$ cat src/rtl/ddr_pkg.sv
// ddr_pkg: command encodings, default DDR timings and refresh sequencer states
package ddr_pkg;
    localparam int T_RP_CK  = 6;
    localparam int T_RFC_CK = 88;
    typedef enum logic [1:0] {
        CMD_NOP  = 2'b00,
        CMD_PREA = 2'b01,
        CMD_REF  = 2'b10,
        CMD_RSVD = 2'b11
    } cmd_op_t;
    typedef enum logic [2:0] {
        S_IDLE     = 3'd0,
        S_DRAIN    = 3'd1,
        S_PREA     = 3'd2,
        S_WAIT_RP  = 3'd3,
        S_REF      = 3'd4,
        S_WAIT_RFC = 3'd5
    } ref_seq_state_t;
endpackage

$ cat src/rtl/delay_timer.sv
// delay_timer: loadable down-counter that parks at zero and flags it
module delay_timer #(
    parameter int W = 7
) (
    input  logic         clk_i,
    input  logic         rst_ni,
    input  logic         load_i,
    input  logic [W-1:0] load_val_i,
    output logic         zero_o
);
    logic [W-1:0] cnt_q, cnt_d;
    // A load wins over counting; the count stops at zero instead of wrapping
    always_comb cnt_d = load_i ? load_val_i : (cnt_q != '0 ? cnt_q - 1'b1 : cnt_q);
    // Counter register
    always_ff @(posedge clk_i or negedge rst_ni)
        if (!rst_ni) cnt_q <= '0;
        else         cnt_q <= cnt_d;
    assign zero_o = cnt_q == '0;
endmodule

$ cat src/rtl/refresh_cmd_sequencer.sv
// refresh_cmd_sequencer: turns queued refresh grants into PREA/REF command sequences with tRP/tRFC spacing
module refresh_cmd_sequencer
    import ddr_pkg::*;
#(
    parameter int T_RP     = T_RP_CK,
    parameter int T_RFC    = T_RFC_CK,
    parameter int MAX_PEND = 8,
    parameter int PEND_W   = 4
) (
    input  logic              core_clk,
    input  logic              core_arstn,
    input  logic              ref_do,
    output logic              sched_hold,
    input  logic              sched_idle,
    input  logic              any_bank_open,
    output logic              cmd_valid,
    input  logic              cmd_ready,
    output logic [1:0]        cmd_op,
    output logic              ref_done,
    output logic [PEND_W-1:0] pending,
    output logic              overflow
);
    localparam int TW = $clog2(T_RP > T_RFC ? T_RP : T_RFC);

    ref_seq_state_t    state_q, state_d;
    logic [PEND_W-1:0] pending_q, pending_d;
    logic              overflow_q, overflow_d;
    logic              drain_q, drain_d;
    logic              hs, ref_hs, full, tmr_zero;
    logic [TW-1:0]     ld_val;
    cmd_op_t           op;

    assign cmd_valid  = state_q == S_PREA || state_q == S_REF;
    assign op         = state_q == S_PREA ? CMD_PREA : state_q == S_REF ? CMD_REF : CMD_NOP;
    assign cmd_op     = op;
    assign sched_hold = state_q != S_IDLE;
    assign hs         = cmd_valid && cmd_ready;
    assign ref_hs     = hs && state_q == S_REF;
    assign ref_done   = state_q == S_WAIT_RFC && tmr_zero;
    assign pending    = pending_q;
    assign overflow   = overflow_q;
    assign full       = pending_q == PEND_W'(MAX_PEND);
    // The wait states exit when the timer reads zero, so load two less than the spacing
    assign ld_val     = state_q == S_PREA ? TW'(T_RP - 2) : TW'(T_RFC - 2);

    // Grant queue: count in, count out on REF handshake, drop and flag when full
    always_comb begin
        pending_d  = (ref_do && !ref_hs && !full) ? pending_q + 1'b1 :
                     (ref_hs && !ref_do)          ? pending_q - 1'b1 : pending_q;
        overflow_d = overflow_q || (ref_do && full);
        drain_d    = state_q == S_DRAIN;
    end

    // Sequence control; DRAIN trusts sched_idle only once hold has been visible for a cycle
    always_comb begin
        state_d = state_q;
        case (state_q)
            S_IDLE:     if (pending_q != '0 || ref_do) state_d = S_DRAIN;
            S_DRAIN:    if (drain_q && sched_idle) state_d = any_bank_open ? S_PREA : S_REF;
            S_PREA:     if (hs) state_d = S_WAIT_RP;
            S_WAIT_RP:  if (tmr_zero) state_d = S_REF;
            S_REF:      if (hs) state_d = S_WAIT_RFC;
            S_WAIT_RFC: if (tmr_zero) state_d = pending_q != '0 ? S_REF : S_IDLE;
            default:    state_d = S_IDLE;
        endcase
    end

    // State registers
    always_ff @(posedge core_clk or negedge core_arstn)
        if (!core_arstn) begin
            state_q    <= S_IDLE;
            pending_q  <= '0;
            overflow_q <= 1'b0;
            drain_q    <= 1'b0;
        end else begin
            state_q    <= state_d;
            pending_q  <= pending_d;
            overflow_q <= overflow_d;
            drain_q    <= drain_d;
        end

    delay_timer #(.W(TW)) u_timer (
        .clk_i      (core_clk),
        .rst_ni     (core_arstn),
        .load_i     (hs),
        .load_val_i (ld_val),
        .zero_o     (tmr_zero)
    );
endmodule

$ cat config.mk
export PLATFORM = asap7
export DESIGN_NAME = refresh_cmd_sequencer
export DESIGN_NICKNAME = d
export VERILOG_FILES = /design/src/rtl/ddr_pkg.sv /design/src/rtl/delay_timer.sv /design/src/rtl/refresh_cmd_sequencer.sv
export SDC_FILE = /design/constraint.sdc
export NUM_CORES = 1
export LEC_CHECK = 0
export BUFFER_PORTS_ARGS = -buffer_cell BUFx2_ASAP7_75t_R
export CAP_MARGIN = 20
export CORE_AREA = 1 1 6.6 6.8
export CORNER = TC
export CTS_BUF_LIST = BUFx16f_ASAP7_75t_R
export CTS_CLUSTER_DIAMETER = 20
export DETAILED_ROUTE_END_ITERATION = 10
export DIE_AREA = 0 0 7.6 7.8
export PLACE_DENSITY = 0.68
export REMOVE_ABC_BUFFERS = 1
export SYNTH_ARGS = -nofsm -noshare
export SYNTH_HDL_FRONTEND = slang
export SYNTH_SLANG_ARGS = --single-unit
$ cat constraint.sdc
# times in ps, capacitances in fF
create_clock -name core_clk -period 290 [get_ports core_clk]
set_clock_uncertainty 5 [all_clocks]
set_input_delay 14.5 -clock core_clk [delete_from_list [all_inputs] [get_ports core_clk]]
set_output_delay 14.5 -clock core_clk [all_outputs]
set_load 5 [all_outputs]
==> impl_metrics.env, run 1 <==
export IMPL_synth_top_area_share_pct=40.6
export IMPL_maxCapViolCount=0
export IMPL_synth_compound_area_share_pct=17.2
export IMPL_ios=16
export IMPL_synth_simple_gate_area_share_pct=23.0
export IMPL_synth_fa_ha_area_share_pct=0
export IMPL_hold_viol=0
export IMPL_cp_arrival_ps=262
export IMPL_setup_ws_ps=8.53
export IMPL_diodes=0
export IMPL_cts_root_buf="BUFx16f"
export IMPL_cts_tree="done"
export IMPL_wl_m3_um=143
export IMPL_drtIter0Drc=15
export IMPL_crit_fanout=8
export IMPL_r2r_end="state_q[2]$_DFFE_PN0P_"
export IMPL_min_from="sched_idle"
export IMPL_rows=21
export IMPL_dieArea_um2=59.3
export IMPL_clkLatencyLatePin_ps=36
export IMPL_setup_tns_ps=0
export IMPL_cp_start_kind="flip-flop"
export IMPL_initial_core_util_pct=47.3
export IMPL_synth_area_leaders="DFFASRHQNx1, AND3x1, XNOR2x2"
export IMPL_nets=157
export IMPL_finalMaxSlewViolations=0
export IMPL_p_sw_uw=200
export IMPL_clock_sinks=16
export IMPL_syn_cell_area_um2=14.9
export IMPL_power_leakage_uw=0.0145
export IMPL_timing_final_crit_share_pct=97.1
export IMPL_crit_slowest_cell="DFFASRHQNx1"
export IMPL_holdPathStages=3
export IMPL_drt_total_wl_um=280
export IMPL_io_buffers=15
export IMPL_drive_above_1_share_pct=38.7
export IMPL_fillers=174
export IMPL_finalCriticalPeriod_ps=281
export IMPL_htreeDepth=1
export IMPL_route_detailed_drc=0
export IMPL_area_delta_synth_final_pct=32.5
export IMPL_path_cells="AND5x1, NAND3x2, OR4x1, INVx1, BUFx2"
export IMPL_gr_total_overflow=0
export IMPL_ff2ff_path_depth=5
export IMPL_m2Wirelength_um=107
export IMPL_r2r_slack_ps=19
export IMPL_dpl_cell_area_um2=18.3
export IMPL_critPathKind="flip-flop to output pin"
export IMPL_internal_power_uw=329
export IMPL_clkTransAtPathRegs_ps=9
export IMPL_pwr_share_clk_pct=19.0
export IMPL_gp_congestion=0.507
export IMPL_max_slew_margin_pct=77.0
export IMPL_numCtsBuffers=3
export IMPL_grt_pass1_wl_um=461
export IMPL_worstPathRequired_ps=271
export IMPL_coreArea_um2=31.5
export IMPL_final_area_um2=19.8
export IMPL_track_usage_pct=6.10
export IMPL_cp_slowest_stage_delay_ps=66
export IMPL_r2r_start="state_q[0]$_DFFE_PN0P_"
export IMPL_dieWidth_um=7.60
export IMPL_pre_cts_slack_ps=10.7
export IMPL_yosysUniqueCellTypes=30
export IMPL_wl_per_cell_um=1.46
export IMPL_whs_endpoint="state_q[0]$_DFFE_PN0P_"
export IMPL_grt_max_degree=17
export IMPL_grt_pass1_vias=1057
export IMPL_critPathLaunch="u_timer.cnt_q[4]$_DFFE_PN0P_"
export IMPL_worstSetupEndpointType="output pin"
export IMPL_p_seq_share_pct=27.0
export IMPL_viasPerCell=5.93
export IMPL_synthXorXnorAreaFrac_pct=8.59
export IMPL_cts_path_max_buffers=2
export IMPL_avgSynthCellArea_um2=0.144
export IMPL_dr_pass1_iters=2
export IMPL_synth_largest_area_cell="DFFASRHQNx1"
export IMPL_worstMarginPinSlew_ps=73.8
export IMPL_yosysWarnings=1
export IMPL_max_freq_ghz=3.55
export IMPL_postRouteAntennaNets=0
export IMPL_via_count=1139
export IMPL_route_m4_wl_um=22
export IMPL_sw_frac_of_total_pct=37.8
export IMPL_p_per_area_mw_per_mm2=26700
export IMPL_synth_cells=104
export IMPL_dp_hpwl_um=216
export IMPL_rsz0062_at_grt="no"
export IMPL_status="complete, no violations"
export IMPL_synth_comb_area_leader="simple AND/OR/NAND/NOR gates"
export IMPL_die_h_um=7.80
export IMPL_ys_seq_area_share_pct=40.6
export IMPL_ys_ff_latch=16
export IMPL_finalSetupViolCount=0
export IMPL_p_comb_share_pct=54.0
export IMPL_peakVddDrop_v=0.0166
export IMPL_holdCritPathClass="primary input to flip-flop"
## worst max-delay path: cells and delay by family, from the launching register on
family | cells | cell delay [ps]
and+or+nand+nor | 3 | 122
buffers and inverters | 2 | 36
DFF | 1 | 66
## sequential cells by signal (all words and copies together) (netlist names)
name           cells
u_timer.cnt_q      7
pending            4
state_q            3
drain_q            1
overflow           1
## area by class of cell
cell class	count	area (um2)	area share, %
tie cells	16	0.700	3.54
multi-input cells	66	7.42	37.5
inverters	16	0.758	3.83
clock buffers	3	0.962	4.86
well taps	42	1.22	6.19
flip-flops and latches	16	6.07	30.7
clock inverters	1	0.0583	0.295
repair buffers	32	2.60	13.1
## synth_stat cells
cell type	n
DFFASRHQNx1	16
AND4x1	3
AO32x1	3
NAND2x2	1
AND5x1	3
AO32x2	1
OR4x1	2
AND3x1	11
BUFx6f	3
XNOR2x2	6
XOR2x2	2
AOI211x1	2
OR3x1	1
TIEHIx1	1
AO21x1	7
BUFx12f	1
OAI22x1	1
AO221x2	1
AOI22x1	1
AOI21x1	2
OAI21x1	2
NOR2x1	1
NAND3x1	1
NAND2x1	6
BUFx2	1
OA21x2	2
OR2x2	2
AND2x2	5
INVx1	15
INVx5	1
## cell usage in the layout (no fill, tap or decap), drive strengths merged
cell type,synthesis,layout
AO21,7,7
AOI21,2,2
NAND2,7,7
AND2,5,5
XNOR2,6,6
TIEHI,1,16
NOR2,1,1
DFFASRHQN,16,16
NAND3,1,1
AND3,11,11
AO221,1,1
AOI22,1,1
AND4,3,3
AND5,3,3
XOR2,2,2
BUF,5,35
INV,16,17
OAI22,1,1
AO32,4,4
OR4,2,2
OR3,1,1
OR2,2,2
OA21,2,2
AOI211,2,2
OAI21,2,2
## what timing repair did
action                                 in CTS  in global routing
endpoints found under the hold margin      17                  0
setup buffers                               0                  1
resized for setup                           0                  1
setup endpoints to repair                   0                  2
hold buffers                                3                  0
## power groups by stage
stage / combinational (uW) / sequential (uW) / clock (uW)
floorplan: 195 / 156 / 0
global placement: 271 / 146 / 0
detailed placement: 274 / 147 / 0
CTS: 275 / 146 / 101
global route: 297 / 145 / 103
finish: 286 / 143 / 101
## metrics by stage
stage / total power (uW) / hold WS [ps] / instances / utilization, %
3_5_place_dp: 421 / 21.0 / 184 / 57.9
2_1_floorplan: 351 / -11.7 / 114 / -
3_3_place_gp: 417 / 20.9 / 184 / 57.9
4_1_cts: 522 / 3.90 / 191 / 61.9
6_report: 529 / 4.43 / 192 / 62.7
5_1_grt: 546 / 5.36 / 192 / 62.7
## worst max-delay path by stage
| stage | endpoint | slack (ps) | cells after the start |
|---|---|---|---|
| floorplan | u_timer.cnt_q[2]$_DFFE_PN0P_ | 3 | 5 |
| global placement | state_q[2]$_DFFE_PN0P_ | 19 | 5 |
| detailed placement | state_q[2]$_DFFE_PN0P_ | 11 | 5 |
| CTS | ref_done | 5 | 5 |
| global route | ref_done | 2 | 5 |
| finish | ref_done | 9 | 5 |
## logic make-up (layout without fill, tap and decap cells)
group                  after synthesis  count (layout)
AO/OA/AOI/OAI                       22              22
flip-flops                          16              16
buffers and inverters               21              52
XOR/XNOR                             8               8
AND/OR/NAND/NOR                     36              36
other                                1              16
## metal layers
layer  part of all wire (%)  vias to the layer above  GRT usage [%]
M7                        0                        -              0
M6                        0                        0              0
M5                      2.1                        0           1.68
M4                      7.9                       10           2.41
M3                       51                       68           12.4
M2                       38                      629           13.3
M1                        -                      432              -
(Power assumes the default switching activity.)
==> run 2: changes to the inputs <==
- ABC_AREA: not set -> 1
- CORE_AREA: 1 1 6.6 6.8 -> 1.5 1.5 7.3 7.5
- DIE_AREA: 0 0 7.6 7.8 -> 0 0 8.8 9
- GPL_ROUTABILITY_DRIVEN: not set -> 0
- PLACE_DENSITY: 0.68 -> 0.67
==> impl_metrics.env, run 2 <==
export IMPL_status="complete, no violations"
export IMPL_multi_input_area_um2=8.38
export IMPL_sw_frac_of_total_pct=39.9
export IMPL_cts_root_buf="BUFx16f"
export IMPL_worstPathRequired_ps=271
export IMPL_layout_commonest_cell="BUFx2"
export IMPL_finalMaxSlewViolations=0
export IMPL_wl_per_cell_um=1.42
export IMPL_cts_path_max_buffers=2
export IMPL_power_total_uw=597
export IMPL_r2r_start="state_q[1]$_DFFE_PN0P_"
export IMPL_dieWidth_um=8.80
export IMPL_critPathKind="flip-flop to output pin"
export IMPL_yosysMostFrequentCell="DFFASRHQNx1"
export IMPL_ys_seq_area_share_pct=37.7
export IMPL_crit_slowest_cell="DFFASRHQNx1"
export IMPL_max_slew_margin_pct=79.9
export IMPL_grt_pass1_wl_um=484
export IMPL_ios=16
export IMPL_synth_largest_area_cell="DFFASRHQNx1"
export IMPL_crit_fanout=5
export IMPL_max_freq_ghz=3.54
export IMPL_synth_top_area_share_pct=37.7
export IMPL_cp_start_kind="flip-flop"
export IMPL_avgSynthCellArea_um2=0.135
export IMPL_path_cells="AND4x2, NAND2x1, OR3x4, INVx2, AND2x2, BUFx3"
export IMPL_yosysUniqueCellTypes=32
export IMPL_area_delta_synth_final_pct=28.6
export IMPL_nets=168
export IMPL_largest_register_ffs=7
export IMPL_ys_ff_latch=16
export IMPL_via_count=1111
export IMPL_finalCriticalPeriod_ps=283
export IMPL_dp_hpwl_um=229
export IMPL_syn_cell_area_um2=16.1
export IMPL_drive_above_1_share_pct=41.6
export IMPL_viasPerCell=5.47
export IMPL_cp_arrival_ps=263
export IMPL_htreeDepth=1
export IMPL_grt_pass1_vias=1086
export IMPL_setup_ws_ps=7.27
export IMPL_coreArea_um2=32.8
export IMPL_p_sw_uw=239
export IMPL_hold_viol=0
export IMPL_regMostFlops="u_timer.cnt_q"
export IMPL_cts_tree="done"
export IMPL_clkLatencyLatePin_ps=36
export IMPL_grt_max_degree=13
export IMPL_route_detailed_drc=0
export IMPL_power_leakage_uw=0.0151
export IMPL_crit_buf_inv=2
export IMPL_internal_power_uw=359
export IMPL_timing_final_crit_share_pct=97.5
export IMPL_rows=21
export IMPL_synth_async_sr_flop_share_pct=100
export IMPL_fillers=201
export IMPL_critPathLaunch="u_timer.cnt_q[2]$_DFFE_PN0P_"
export IMPL_yosysWarnings=1
export IMPL_final_util_pct=63.1
export IMPL_synthFlopType="DFFASRHQNx1"
export IMPL_dr_pass1_iters=2
export IMPL_finalSetupViolCount=0
export IMPL_numCtsBuffers=3
export IMPL_diodes=0
export IMPL_drt_total_wl_um=288
export IMPL_cp_top_family="simple AND/OR/NAND/NOR gates"
export IMPL_worstMarginPinSlew_ps=64.5
export IMPL_track_usage_pct=4.75
export IMPL_cp_slowest_stage_delay_ps=61
export IMPL_clkTransAtPathRegs_ps=10
export IMPL_drtIter0Drc=22
export IMPL_p_per_area_mw_per_mm2=28900
export IMPL_p_comb_share_pct=60.6
export IMPL_maxCapViolCount=0
export IMPL_postRouteAntennaNets=0
export IMPL_synthTopCellsByCount="DFFASRHQNx1, INVx1, NAND2x1"
export IMPL_dp_cells=193
export IMPL_gr_total_overflow=0
export IMPL_synth_cells=119
export IMPL_holdCritPathClass="primary input to async pin"
export IMPL_synth_area_leaders="DFFASRHQNx1, NAND2x1, XOR2x2"
export IMPL_dieArea_um2=79.2
export IMPL_mostFrequentLayoutCells="BUFx2, DFFASRHQNx1, TIEHIx1, INVx1"
export IMPL_initial_core_util_pct=49.1
export IMPL_clock_sinks=16
export IMPL_peakVddDrop_v=0.0169
export IMPL_worstSetupEndpointType="output pin"
export IMPL_setup_tns_ps=0
export IMPL_io_buffers=15
export IMPL_die_h_um=9
export IMPL_regArea_um2=6.07
export IMPL_pwr_share_clk_pct=16.7
export IMPL_p_seq_share_pct=22.7
export IMPL_fin_cells=203
export IMPL_pre_cts_slack_ps=15.3
==> run 2: cell types whose count changed after synthesis, moves of 4 or more <==
| cell | before | now |
|---|---|---|
| NAND2x1 | 6 | 11 |
| XOR2x2 | 2 | 6 |
| AND3x1 | 11 | 7 |
| OAI21x1 | 2 | 8 |
==> run 2: metal layers <==
layer | part of all wire, % | routed length (um) | vias up | track usage, %
M7 | 0 | 0 | - | 0
M6 | 0 | 0 | 0 | 0
M5 | 3.8 | 11 | 0 | 1.53
M4 | 6.3 | 18 | 15 | 1.50
M3 | 53 | 153 | 41 | 10.3
M2 | 36 | 104 | 610 | 9.72
M1 | - | - | 445 | -
==> run 2: cells by family after synthesis <==
group	synth area share, %
AO/OA/AOI/OAI	17.5
XOR/XNOR	8.98
adder cells (fa/ha/maj)	0.816
buffers and inverters	9.97
flip-flops	37.7
other	0.272
AND/OR/NAND/NOR	24.8
==> run 2: through the flow <==
step	area (um2)	hold slack (ps)
floorplan	16.2	-11.7
global placement	19.1	20.5
detailed placement	19.1	21.0
CTS	20.5	0.125
global route	20.7	0.570
finish	20.7	0.327
==> run 2: repair_timing <==
action	CTS	global route
gates resized for setup	2	1
endpoints found under the hold margin	16	0
setup buffers	1	2
cloned	0	0
endpoints found under the setup margin	1	1
pin swaps	2	1
hold buffers	3	0
==> run 2: area by class of cell <==
class	instances	share of cell area (%)
inverter	21	5.22
clock buffer	3	4.65
timing repair buffer	28	10.6
clock inverter	1	0.282
tie	16	3.39
tap	42	5.92
multi-input combinational	76	40.6
sequential	16	29.3
==> run 2: worst register-to-register path, stage delays in order, from the launching register on <==
cell	delay [ps]
DFFASRHQNx1	62
BUFx3	31
INVx4	12
AND3x2	33
OR2x2	29
AND2x4	24
INVx2	13
NAND2x1	20
OA211x2	29
==> run 2: path summary, 6_finish.rpt <==
kind                                           endpoint  slack, ps  cells after the start
setup / recovery                               ref_done          7                      6
hold / removal                   pending[3]$_DFFE_PN0P_        0.3                      3
setup reg to reg           u_timer.cnt_q[3]$_DFFE_PN0P_         14                      8
hold reg to reg                      overflow$_DFF_PN0_         63                      2
max in group asynchronous  u_timer.cnt_q[0]$_DFFE_PN0P_        226                      4
min in group core_clk            state_q[1]$_DFFE_PN0P_        0.3                      3
==> run 2: power groups by stage <==
| stage | clock, uW | sequential [uW] | combinational, uW |
|---|---|---|---|
| CTS | 101 | 136 | 358 |
| global placement | 0 | 137 | 351 |
| detailed placement | 0 | 137 | 354 |
| global route | 104 | 138 | 378 |
| floorplan | 0 | 148 | 275 |
| finish | 99.9 | 136 | 362 |
